File: config.mk
export PLATFORM = asap7
export DESIGN_NAME = mem_port_arbiter
export DESIGN_NICKNAME = d
export VERILOG_FILES = /design/src/rtl/mem_arb_pkg.sv /design/src/rtl/rr_pick2.sv /design/src/rtl/mem_port_arbiter.sv
export SDC_FILE = /design/constraint.sdc
export NUM_CORES = 1
export LEC_CHECK = 0
export ABC_AREA = 1
export ABC_CLOCK_PERIOD_IN_PS = 680
export BUFFER_PORTS_ARGS = -buffer_cell BUFx4_ASAP7_75t_R
export CORE_UTILIZATION = 25
export CORNER = TC
export CTS_BUF_LIST = BUFx4_ASAP7_75t_R
export CTS_CLUSTER_DIAMETER = 25
export CTS_CLUSTER_SIZE = 30
export DETAILED_ROUTE_END_ITERATION = 7
export PLACE_DENSITY = 0.45
export SYNTH_ARGS = -nofsm -noshare
export SYNTH_HDL_FRONTEND = slang
export SYNTH_SLANG_ARGS = --single-unit
File: constraint.sdc
# times in ps, capacitances in fF
create_clock -name clk -period 680 [get_ports clk]
set_input_delay 0 -clock clk [delete_from_list [all_inputs] [get_ports clk]]
set_output_delay 0 -clock clk [all_outputs]
set_load 0.5 [all_outputs]
File: src/rtl/mem_arb_pkg.sv
// Shared types and constants for the unified memory port arbiter.
// State encoding, grant indices and read-latency bounds.
package mem_arb_pkg;

  typedef enum logic [1:0] {
    IDLE   = 2'd0,
    ACCESS = 2'd1,
    RESP   = 2'd2
  } state_e;

  localparam logic GNT_CPU = 1'b0;
  localparam logic GNT_LDR = 1'b1;

  localparam int RD_LAT_MIN = 1;
  localparam int RD_LAT_MAX = 8;
  localparam int CNT_W      = $clog2(RD_LAT_MAX);

endpackage

File: src/rtl/rr_pick2.sv
// Two-way round-robin picker: a lone requester wins, a tie goes
// to the side that was not granted last.
module rr_pick2
  import mem_arb_pkg::*;
(
  input  logic [1:0] req_i,
  input  logic       last_grant_i,
  output logic       winner_o,
  output logic       any_o
);

  assign any_o = |req_i;

  always_comb begin
    winner_o = GNT_CPU;
    unique case (1'b1)
      (req_i == 2'b11): winner_o = ~last_grant_i;
      (req_i == 2'b10): winner_o = GNT_LDR;
      default:          winner_o = GNT_CPU;
    endcase
  end

endmodule

File: src/rtl/mem_port_arbiter.sv
// Arbiter/sequencer for the shared instruction/data memory port:
// one access in flight, single write strobe, registered ready.
module mem_port_arbiter
  import mem_arb_pkg::*;
#(
  parameter int AW     = 32,
  parameter int DW     = 32,
  parameter int RD_LAT = 1
) (
  input  logic          clk,
  input  logic          reset,
  input  logic          m0_req,
  input  logic          m0_we,
  input  logic [AW-1:0] m0_adr,
  input  logic [DW-1:0] m0_wdata,
  output logic          m0_ready,
  output logic [DW-1:0] m0_rdata,
  input  logic          m1_req,
  input  logic          m1_we,
  input  logic [AW-1:0] m1_adr,
  input  logic [DW-1:0] m1_wdata,
  output logic          m1_ready,
  output logic [DW-1:0] m1_rdata,
  output logic [AW-1:0] mem_adr,
  output logic [DW-1:0] mem_wdata,
  output logic          mem_memwrite,
  input  logic [DW-1:0] mem_readdata
);

  localparam logic [CNT_W-1:0] CNT_LAST =
    CNT_W'(RD_LAT - 1);

  state_e           state_q;
  logic [CNT_W-1:0] cnt_q;
  logic             gnt_q;
  logic             we_q;
  logic             last_q;
  logic [AW-1:0]    adr_q;
  logic [DW-1:0]    wdata_q;
  logic [DW-1:0]    rdata0_q;
  logic [DW-1:0]    rdata1_q;
  logic [1:0]       ready_q;
  logic             winner;
  logic             any_req;

  rr_pick2 u_pick (
    .req_i        ({m1_req, m0_req}),
    .last_grant_i (last_q),
    .winner_o     (winner),
    .any_o        (any_req)
  );

  always_ff @(posedge clk or posedge reset) begin
    if (reset) begin
      state_q  <= IDLE;
      cnt_q    <= '0;
      gnt_q    <= GNT_CPU;
      we_q     <= 1'b0;
      last_q   <= GNT_LDR;
      adr_q    <= '0;
      wdata_q  <= '0;
      rdata0_q <= '0;
      rdata1_q <= '0;
      ready_q  <= '0;
    end else begin
      unique case (state_q)
        IDLE: begin
          if (any_req) begin
            gnt_q   <= winner;
            we_q    <= winner ? m1_we : m0_we;
            adr_q   <= winner ? m1_adr : m0_adr;
            wdata_q <= winner ? m1_wdata : m0_wdata;
            cnt_q   <= '0;
            state_q <= ACCESS;
          end
        end
        ACCESS: begin
          cnt_q <= cnt_q + CNT_W'(1);
          if (we_q || cnt_q == CNT_LAST) begin
            if (!we_q && gnt_q == GNT_LDR)
              rdata1_q <= mem_readdata;
            if (!we_q && gnt_q == GNT_CPU)
              rdata0_q <= mem_readdata;
            ready_q <= gnt_q ? 2'b10 : 2'b01;
            state_q <= RESP;
          end
        end
        RESP: begin
          ready_q <= '0;
          last_q  <= gnt_q;
          state_q <= IDLE;
        end
        default: state_q <= IDLE;
      endcase
    end
  end

  // Strobe only in the first ACCESS cycle; reset kills it at once.
  assign mem_memwrite = (state_q == ACCESS) && we_q
                        && (cnt_q == '0);
  assign mem_adr   = adr_q;
  assign mem_wdata = wdata_q;
  assign m0_ready  = ready_q[0];
  assign m1_ready  = ready_q[1];
  assign m0_rdata  = rdata0_q;
  assign m1_rdata  = rdata1_q;

endmodule

==> key figures, run 1 <==
STA
  • Slew HR: 26.7%
  • Fin crit period: 460 ps
  • Setup_tns: 0 ps
  • Final Max Slew Viols: 0
  • Layout Skew: roughly 5.3 ps
  • Setup Viol. Count Final: 0
  • Final worst setup slack: 220 ps
  • Min Hold Slack: -38.0 ps
  • Unrepaired setup endpoints after global routing: no
  • Final period utilization: 67.6%
  • Worst-Margin Slew: 235 ps
  • Hold Violations, Final: 26
  • Max Fclk: 2170 MHz

CTS
  • CTS Buf Count: 17
  • CTS tree: done
  • CTS max path bufs: 2
  • Buffer count from post-CTS setup fixing: 0
  • # H-tree levels: 4
  • Root Driver: BUFx4
  • Clock sinks: ~140
  • Clock-pin slew on the worst setup and hold paths: 25 ps
  • Post-CTS Resized: 0
  • Worst skew pair latency: 84 ps
  • Cts hold-fix bufs: 284

Synthesis
  • Main synth FF type: DFFASRHQNx1
  • Yosys warnings: 1
  • Flops & latches, synth: 138
  • Top cells by area, synth: DFFASRHQNx1 41%, OAI21x1 18%, NAND3x2 9.4%, NAND2x1 6.4%, NAND2x2 5.3%
  • Synth top area share: between 40% and 50%
  • Mapped Area: 127 um2
  • Gate Count Post-Synth: 820
  • Synth Area per Inst: 0.155 um2
  • Async SR Flop Fraction: 100%
  • Sequential fraction of the synthesis area: between 40 and 50%
  • Netlist cell types: 25
  • Leading area contributor after synthesis: DFFASRHQNx1

Worst setup path
  • Worst Path Arrival: 527 ps
  • CP startpoint kind: flop
  • Kind of critical path: reg -> reg
  • Worst Setup SP: last_q$_DFFE_PP1P_
  • Critical Path End Type: flop
  • Required time of the critical path: around 750 ps
  • Worst-path maximum fanout: 44
  • Crit Reg-Reg Startpoint: last_q$_DFFE_PP1P_

Drt
  • M4 WL: 364 um
  • DRT Pass-1 Iters: 4
  • Via count: 11.2k
  • Vias/cell: 5.52
  • First DRT Iteration DRCs: 70
  • M2 WL: 1380 um
  • Drt drc: 0
  • Drt total wl: 3790 um
  • DRT antenna net count: 0
  • Routed len/inst: 1.86 um
  • M3 wire len: 1880 um

Die
  • Die height: 24.5 um
  • Io pins: 297
  • Row count: a little over 80
  • Core area: 505 um2
  • Starting Density: 25.2%
  • Die Span X: 24.5 um
  • Full die area: about 600 um2

Power
  • Maximum VDD drop: 0.00277 V
  • Net switching power: 0.000774 W
  • Internal: 0.00106 W
  • Sw Share: 42.1%
  • Flop pwr share: 25.3%
  • Leak: between 150 and 200 nW
  • Power per cell area: 8700 nW/um2
  • Clock share of power: 8.4%
  • Part of the power in combinational logic: 66.4%

Final layout
  • Final #Nets: ~2k
  • N_diodes: 0
  • Area Growth Syn to Fin: 66.1%
  • Share of post-route cells with drive strength above 1: 57.1%

Job
  • Number of max-cap violations: 0

Hold path
  • Worst min path class: in -> reg
  • Hold Startpoint: m0_adr[13]

Outcome
  • Status: finished with violations
  • Violated checks: negative hold slack

Global routing
  • Global-route wire length before repair: 5480 um
  • Largest net degree at the start of global routing: 72
  • Total track usage: 7.42%
  • Total grt overflow: 0
  • Vias in the first global route: about 10k

Placed design
  • RD Place Congestion: 0.549
  • Pre-CTS setup slack: approximately 270 ps
  • IO Port Bufs: around 300
  • DP HPWL: between 2000 and 2500 um
-- path summary, 6_finish.rpt --
| check | endpoint | slack (ps) | cells after the start |
|---|---|---|---|
| setup / recovery | mem_wdata[11]$_DFFE_PP0P_ | 220 | 8 |
| hold / removal | mem_adr[13]$_DFFE_PP0P_ | -38 | 4 |
| setup reg to reg | mem_wdata[11]$_DFFE_PP0P_ | 220 | 8 |
| hold reg to reg | ready_q[0]$_DFFE_PP0P_ | 56 | 1 |
| max in group asynchronous | mem_adr[9]$_DFFE_PP0P_ | 549 | 7 |
| min in group asynchronous | cnt_q[2]$_DFFE_PP0P_ | 15 | 6 |
-- flip-flops by register name (all words and copies together) (netlist names) --
name and flops:
cnt_q 3, m0_rdata 32, gnt_q 1, ready_q 2, mem_wdata 32, mem_adr 32, last_q 1, m1_rdata 32
we_q 1, state_q 2
-- power by group through the flow --
stage / Clock [W] / Combinational, W / Sequential, W
2_1_floorplan: 0 / 0.000726 / 0.000469
3_3_place_gp: 0 / 0.000984 / 0.000471
3_5_place_dp: 0 / 0.000986 / 0.000471
4_1_cts: 0.000160 / 0.00110 / 0.000464
5_1_grt: 0.000169 / 0.00129 / 0.000470
6_report: 0.000154 / 0.00122 / 0.000464
-- metal layers --
metal / part of all wire [%] / vias to the layer above / GRT usage [%]
M7: 0 / - / 0
M2: 37 / 6069 / 15.0
M4: 9.6 / 166 / 4.68
M1: - / 4445 / -
M3: 50 / 556 / 14.2
M6: 0 / 0 / 0
M5: 4.2 / 0 / 2.75
-- layout make-up --
class | count | area (um2)
flip-flops and latches | 138 | 52.3
inverters | 143 | 6.49
repair buffers | 932 | 77.0
well taps | 166 | 4.84
clock inverters | 11 | 0.714
clock buffers | 21 | 2.14
multi-input cells | 486 | 61.5
tie cells | 138 | 6.04
fillers | 2554 | 294
-- metrics by stage --
step | total power (W) | instances | cell area [um2] | utilization (%) | hold WS [ps]
floorplan | 0.00120 | 957 | 133 | - | 7.56
global placement | 0.00146 | 1379 | 163 | 32.3 | 33.1
detailed placement | 0.00146 | 1379 | 163 | 32.3 | 33.2
CTS | 0.00172 | 1695 | 186 | 36.9 | -58.1
global route | 0.00193 | 2035 | 211 | 41.8 | -49.9
finish | 0.00184 | 2035 | 211 | 41.8 | -38.0
-- cell usage in the layout, fill, tap and decap left out, drive strengths merged --
cell	n
OR2	1
OA21	3
DFFASRHQN	138
TIEHI	138
NAND3	64
NOR2	71
AOI21	2
NOR3	1
BUF	953
AND2	1
OR3	1
OAI21	199
INV	154
AO21	3
NAND2	139
AND3	1
-- synthesized netlist by cell type (3+ instances only) --
| library cell | instances |
|---|---|
| OAI21x1 | 199 |
| DFFASRHQNx1 | 138 |
| INVx1 | 136 |
| NAND2x1 | 93 |
| NOR2x1 | 68 |
| NAND2x2 | 46 |
| NAND3x2 | 41 |
| NAND3x1 | 23 |
| BUFx3 | 21 |
| BUFx2 | 13 |
| BUFx12f | 12 |
| BUFx6f | 5 |
| INVx2 | 5 |
| AO21x1 | 3 |
| NOR2x2 | 3 |
| OA21x2 | 3 |
-- critical path, stage by stage, from the launching register on --
cell         delay [ps]
DFFASRHQNx1          65
OA21x2               75
INVx3               106
BUFx3                77
NOR2x1               24
BUFx2                25
OAI21x1              12
BUFx2                19
BUFx2                17
-- cells by family (layout without fill, tap and decap cells) --
family	count (synthesis)	in the layout	share of synthesized area, %
buffers and inverters	195	1107	10.4
flip-flops	138	138	41.2
other	1	138	0.0344
AND/OR/NAND/NOR	279	279	29.5
AO/OA/AOI/OAI	207	207	18.9
No activity file was read; power rests on OpenSTA's default activity.
==> run 2, diff against run 1 <==
Settings changed: ABC_AREA 1 to 0, ABC_CLOCK_PERIOD_IN_PS 680 to 400, PLACE_DENSITY 0.45 to 0.48.
Clock period 680 ps to 400 ps, I/O delays scaled along.
==> run 2 against run 1 <==
Net effect:
- power grew 41%
- worst setup slack got worse by 160 ps
- critical path depth is 2 lower
- critical path type unchanged
- critical endpoint is now m1_rdata[25]$_DFFE_PP0P_
- the run now ends clean
==> key figures, run 2 <==
Outcome
  • Status: finished clean

Drt
  • DR top layer: M5
  • M4 WL: 354 um (-2.7%)
  • Routed len/inst: 1.73 um (-6.9%)
  • Via count: 10.1k (-10%)
  • DRT Pass-1 Iters: 4 (unchanged)
  • First DRT Iteration DRCs: 167 (+140%)
  • Drt total wl: 3160 um (-17%)
  • DRT antenna net count: 0 (unchanged)
  • Drt drc: 0 (unchanged)
  • M2 WL: 1180 um (-14%)
  • Vias/cell: 5.55 (+0.52%)
  • M3 wire len: 1470 um (-22%)

Worst setup path
  • CP startpoint kind: flop
  • Largest stage delay, worst path: 91 ps (-15 ps)
  • Required time of the critical path: 461 ps (-286 ps)
  • Critical Path End: m1_rdata[25]$_DFFE_PP0P_
  • Crit Reg-Reg Startpoint: cnt_q[0]$_DFFE_PP0P_
  • Kind of critical path: reg -> reg
  • Worst Setup SP: cnt_q[0]$_DFFE_PP0P_
  • Worst-path maximum fanout: 34 (-23%)
  • CP Depth: 6 (-2)
  • Critical path buffer and inverter count: 2 (-3)
  • R2r endpoint: m1_rdata[25]$_DFFE_PP0P_
  • Worst Path Arrival: 404 ps (-123 ps)
  • FF-to-FF setup slack: 57 ps (-163 ps)
  • R2r worst-path depth: 6 (-2)
  • CP max-delay cell: DFFASRHQNx1
  • Critical Path End Type: flop
  • CP top delay family: simple AND/OR/NAND/NOR gates
  • CP Cell Sequence: NAND3x2 > OR5x1 > BUFx6f > NAND2x1 > OA21x2 > BUFx2

Die
  • Die Span X: 22 um (-10%)
  • Io pins: 297 (unchanged)
  • Full die area: 484 um2 (-20%)
  • Core area: 393 um2 (-22%)
  • Row count: 73 (-12%)
  • Die height: 22 um (-10%)
  • Starting Density: 25.5% (+0.28 points)

STA
  • Setup Viol. Count Final: 0 (unchanged)
  • Final period utilization: 85.7% (+18 points)
  • Final Max Slew Viols: 0 (unchanged)
  • Layout Skew: 5.79 ps (+0.501 ps)
  • Worst-Margin Slew: 205 ps (-29.6 ps)
  • Hold Violations, Final: 0 (-100%)
  • Setup_tns: 0 ps (unchanged)
  • Max Fclk: 2920 MHz (+34%)
  • Fin crit period: 343 ps (-117 ps)
  • Unrepaired setup endpoints after global routing: no
  • Slew HR: 35.9% (+9.2 points)

Hold path
  • Worst min path class: in -> async

Synthesis
  • Main synth FF type: DFFASRHQNx1
  • Sequential fraction of the synthesis area: 52.3% (+11 points)
  • Synth cell count leaders: 140 x INVx1, 138 x DFFASRHQNx1, 69 x AO21x1
  • Top-count cell post-synth: INVx1
  • Synth top area share: 52.3% (+11 points)
  • Flops & latches, synth: 138 (unchanged)
  • Gate Count Post-Synth: 682 (-17%)
  • Top cells by area, synth: DFFASRHQNx1 52%, OA22x2 9.5%, OA21x2 6.8%, INVx1 6.1%, AO21x1 6.0%
  • Mapped Area: 100 um2 (-21%)
  • Async SR Flop Fraction: 100% (unchanged)
  • Yosys warnings: 1 (unchanged)
  • Netlist cell types: 25 (unchanged)
  • Synth Area per Inst: 0.147 um2 (-5.4%)
  • Leading area contributor after synthesis: DFFASRHQNx1

Power
  • Leak: 138 nW (-11%)
  • Maximum VDD drop: 0.00407 V (+47%)
  • Power per cell area: 14,300 nW/um2 (+65%)
  • PnR Total Power: 0.00259 W (+41%)

Final layout
  • Commonest cells after routing, fill and taps aside: 559 x BUFx2, 313 x BUFx4, 138 x INVx1, 138 x DFFASRHQNx1, 138 x TIEHIx1
  • Cell Count, Final, Fillers Out: 1,820 (-11%)
  • Share of post-route cells with drive strength above 1: 65.9% (+8.7 points)
  • N_diodes: 0 (unchanged)
  • Commonest non-fill, non-tap cell in the layout: BUFx2
  • Area Growth Syn to Fin: 80.9%
  • Final #Nets: 1,827 (-9.6%)
  • # fillers: 2,024 (-21%)
  • Post-route design area: 181 um2 (-14%)

CTS
  • Post-CTS Resized: 0 (unchanged)
  • CTS Buf Count: 17 (unchanged)
  • CTS max path bufs: 2 (unchanged)
  • Clock sinks: 138 (unchanged)
  • # H-tree levels: 4 (unchanged)
  • Worst skew pair latency: 78 ps (-6 ps)
  • CTS tree: done
  • Clock-pin slew on the worst setup and hold paths: 26 ps (about the same)
  • Root Driver: BUFx4

Global routing
  • Vias in the first global route: 8,722 (-12%)
  • Total track usage: 7.47% (+0.048 points)
  • Largest net degree at the start of global routing: 69 (-4.2%)
  • Global-route wire length before repair: 4550 um (-17%)
  • Total grt overflow: 0 (unchanged)

Placed design
  • # placed instances: 1,229 (-11%)
  • IO Port Bufs: 296 (unchanged)
  • DP HPWL: 1990 um (-17%)
  • Dpl cell area: 137 um2 (-16%)
  • RD Place Congestion: 0.548 (-0.26%)

Job
  • Number of max-cap violations: 0 (unchanged)
[run 2: worst register-to-register path, stage by stage (launching register included)]
cell	delay, ps
DFFASRHQNx1	91
NAND3x2	23
OR5x1	88
BUFx6f	52
NAND2x1	30
OA21x2	24
BUFx2	17
[run 2: cell families (layout without fill, tap and decap cells)]
group                     count (synthesis)  count (layout)  synth area share, %
other                                     1             138               0.0437
DFF                                     138             138                 52.3
xor gates and xnor gates                  1               1                0.160
AOI/OAI and AO/OA                       204             204                 22.7
buffers and inverters                   183            1038                 10.9
and+or+nand+nor                         155             155                 13.9
[run 2: routing by layer]
layer	track usage (%)	vias to the layer above
M1	-	3986
M2	15.6	5367
M3	13.5	578
M4	5.03	170
M5	2.98	0
M6	0	0
M7	0	-
[run 2: worst min-delay path by stage]
stage	start	cells past startpoint	slack (ps)	end
2_1_floorplan	mem_readdata[27]	1	11	m0_rdata[27]$_DFFE_PP0P_
3_3_place_gp	mem_readdata[27]	2	36	m1_rdata[27]$_DFFE_PP0P_
3_5_place_dp	mem_readdata[18]	2	36	m1_rdata[18]$_DFFE_PP0P_
4_1_cts	m0_wdata[16]	3	-36	mem_wdata[16]$_DFFE_PP0P_
5_1_grt	m1_adr[14]	5	0.5	mem_adr[14]$_DFFE_PP0P_
6_report	reset	6	8	mem_wdata[21]$_DFFE_PP0P_
[run 2: layout make-up]
cell class / count / area [um2] / area share [%]
repair buffers: 866 / 72.3 / 40.0
clock buffers: 17 / 1.74 / 0.959
multi-input cells: 360 / 36.8 / 20.3
tie cells: 138 / 6.04 / 3.34
clock inverters: 15 / 1.25 / 0.693
inverters: 140 / 6.18 / 3.42
flip-flops and latches: 138 / 52.3 / 28.9
well taps: 146 / 4.26 / 2.35
[run 2: through the flow]
step	worst slack [ps]	util, %	hold slack, ps
2_1_floorplan	136	-	10.7
3_3_place_gp	90.5	34.9	35.7
3_5_place_dp	85.1	34.9	35.8
4_1_cts	61.4	40.4	-35.9
5_1_grt	46.8	46.1	0.497
6_report	57.4	46.1	7.73
[run 2: report_power, final]
part	internal [W]	leakage (nW)	total, W	switching (W)
combinational	0.000952	110	0.00147	0.000521
sequential	0.000732	25.3	0.000856	0.000123
clock	0.0000934	3.46	0.000265	0.000171
[run 2: what timing repair did]
item / 4_1_cts / 5_1_grt
setup buffers: 0 / 0
endpoints found under the hold margin: 190 / 70
hold buffers: 255 / 304
==> run 3, diff against run 2 <==
Settings changed: CTS_BUF_LIST BUFx4_ASAP7_75t_R to default, GPL_TIMING_DRIVEN from default to 0.
==> run 3 against run 2 <==
Net effect:
- highest routed layer unchanged
- first-iteration DRC count decreased by 17%
- critical path type unchanged
- clock skew increased by 0.29 ps
- via count increased by 1.2%
- flip-flop and latch count unchanged
- largest power group unchanged
- maximum frequency increased by 10%
- clock power increased by 54%
==> key figures, run 3 (same netlist as run 2, synthesis figures left out) <==
Outcome
  • Status: finished clean

Worst setup path
  • Kind of critical path: reg -> reg
  • Critical path buffer and inverter count: 3 (+1)
  • Largest stage delay, worst path: 85 ps (-7 ps)
  • CP Cell Sequence: AND2x2 > NAND2x1 > BUFx3 > BUFx2 > AO21x1 > OA22x2 > BUFx2
  • Worst-path maximum fanout: 10 (-71%)
  • CP startpoint kind: flop
  • Required time of the critical path: 467 ps (+6 ps)
  • CP max-delay cell: DFFASRHQNx1
  • CP top delay family: buffers and inverters
  • Worst Path Arrival: 377 ps (-26 ps)
  • Critical path's most frequent cell: BUFx2
  • Critical Path End Type: flop

Final layout
  • Area Growth Syn to Fin: 87.4%
  • N_diodes: 0 (unchanged)
  • Commonest cells after routing, fill and taps aside: 592 x BUFx2, 297 x BUFx4, 139 x INVx1
  • Share of post-route cells with drive strength above 1: 66.5% (+0.64 points)
  • Commonest non-fill, non-tap cell in the layout: BUFx2
  • Final #Nets: 1,862 (+1.9%)
  • Fin util: 47.7% (+1.7 points)

Placed design
  • DP HPWL: 2190 um (+10%)
  • IO Port Bufs: 296 (unchanged)
  • RD Place Congestion: 0.554 (+1.1%)
  • Pre-CTS setup slack: 114 ps (+28.9 ps)

Drt
  • DRT Pass-1 Iters: 4 (unchanged)
  • Vias/cell: 5.51 (-0.73%)
  • M2 WL: 1200 um (+1.1%)
  • Routed len/inst: 1.73 um (-0.43%)
  • Drt drc: 0 (unchanged)
  • M3 wire len: 1520 um (+3.5%)
  • Drt total wl: 3200 um (+1.5%)
  • DRT antenna net count: 0 (unchanged)
  • DR top layer: M5
  • Via count: 10.2k (+1.2%)
  • M4 WL: 347 um (-2.0%)
  • First DRT Iteration DRCs: 139 (-17%)

Die
  • Starting Density: 25.5% (unchanged)
  • Die Span X: 22 um (unchanged)
  • Full die area: 484 um2 (unchanged)
  • Die height: 22 um (unchanged)
  • Row count: 73 (unchanged)
  • Core area: 393 um2 (unchanged)
  • Io pins: 297 (unchanged)

CTS
  • CTS max path bufs: 2 (unchanged)
  • Clock-pin slew on the worst setup and hold paths: 16 ps (-10 ps)
  • Root Driver: BUFx4
  • Clock sinks: 138 (unchanged)
  • Buffer count from post-CTS setup fixing: 0 (unchanged)
  • Post-CTS Resized: 0 (unchanged)
  • # H-tree levels: 4 (unchanged)
  • CTS tree: done
  • CTS Buf Count: 17 (unchanged)
  • Worst skew pair latency: 86 ps (+8 ps)

Global routing
  • Vias in the first global route: 9,033 (+3.6%)
  • Total track usage: 7.69% (+0.22 points)
  • Global-route wire length before repair: 4670 um (+2.7%)
  • Largest net degree at the start of global routing: 51 (-26%)
  • Total grt overflow: 0 (unchanged)

STA
  • Slew HR: 26.4% (-9.6 points)
  • Unrepaired setup endpoints after global routing: no
  • Worst-Margin Slew: 236 ps (+30.6 ps)
  • Final worst setup slack: 89.9 ps (+32.5 ps)
  • Setup Viol. Count Final: 0 (unchanged)
  • Setup_tns: 0 ps (unchanged)
  • Fin crit period: 310 ps (-32.5 ps)
  • Hold Violations, Final: 0 (unchanged)
  • Final period utilization: 77.5% (-8.1 points)
  • Layout Skew: 6.08 ps (+0.295 ps)
  • Max Fclk: 3220 MHz (+10%)
  • Final Max Slew Viols: 0 (unchanged)

Power
  • Power per cell area: 14,900 nW/um2 (+3.9%)
  • Maximum VDD drop: 0.00384 V (-5.6%)
  • Leak: 151 nW (+8.8%)

Job
  • Number of max-cap violations: 0 (unchanged)

Hold path
  • Worst min path class: in -> reg
-- run 3: cell count changes in the layout (fill, tap and decap cells not counted), sizes merged --
| cell | previous run | this run |
|---|---|---|
| INV | 155 | 144 |
| BUF | 883 | 929 |
-- run 3: layout make-up --
class                           instances  area, um2
Buffer                                 43       4.77
Clock buffer                           28       4.84
Multi-Input combinational cell        360       36.8
Tap cell                              146       4.26
Clock inverter                          4      0.335
Timing Repair Buffer                  858       71.9
Sequential cell                       138       52.3
Inverter                              140       6.17
Fill cell                            2134        205
Tie cell                              138       6.04
-- run 3: worst paths after layout --
path                       cells past startpoint                         to                     from  slack [ps]
max                                            7     mem_adr[5]$_DFFE_PP0P_   state_q[0]$_DFFE_PP0P_          90
min                                            6       cnt_q[1]$_DFFE_PP0P_                   m1_req          10
max reg2reg                                    7     mem_adr[5]$_DFFE_PP0P_   state_q[0]$_DFFE_PP0P_          90
min reg2reg                                    2    m0_rdata[5]$_DFFE_PP0P_  m0_rdata[5]$_DFFE_PP0P_          70
max in group asynchronous                      7    mem_adr[16]$_DFFE_PP0P_                    reset         271
min in group asynchronous                      7  mem_wdata[14]$_DFFE_PP0P_                    reset          20
-- run 3: metal layers --
metal | track usage [%] | up-vias
M3 | 14.5 | 565
M2 | 15.9 | 5434
M7 | 0 | -
M4 | 4.83 | 165
M6 | 0 | 0
M5 | 2.69 | 0
M1 | - | 4056
-- run 3: power breakdown --
group          internal [W]  switching [W]  total, W
clock              0.000245       0.000165  0.000409
sequential         0.000737       0.000117  0.000854
combinational      0.000990       0.000537   0.00153
-- run 3: worst register-to-register path, stage by stage, from the launching register on --
cell	delay, ps
DFFASRHQNx1	85
AND2x2	35
NAND2x1	28
BUFx3	38
BUFx2	40
AO21x1	26
OA22x2	22
BUFx2	18
-- run 3: through the flow --
stage | power (W) | std cells | area (um2) | hold slack, ps
after floorplan | 0.00160 | 819 | 106 | 10.7
after global placement | 0.00210 | 1261 | 140 | 35.6
after detailed placement | 0.00210 | 1263 | 141 | 35.7
after CTS | 0.00267 | 1556 | 166 | -40.3
after global routing | 0.00291 | 1855 | 187 | 4.04
final | 0.00279 | 1855 | 187 | 10.3
-- run 3: timing repair --
action / 4_1_cts / 5_1_grt
hold buffers: 261 / 299
setup endpoints to repair: 0 / 0
endpoints found under the hold margin: 183 / 69
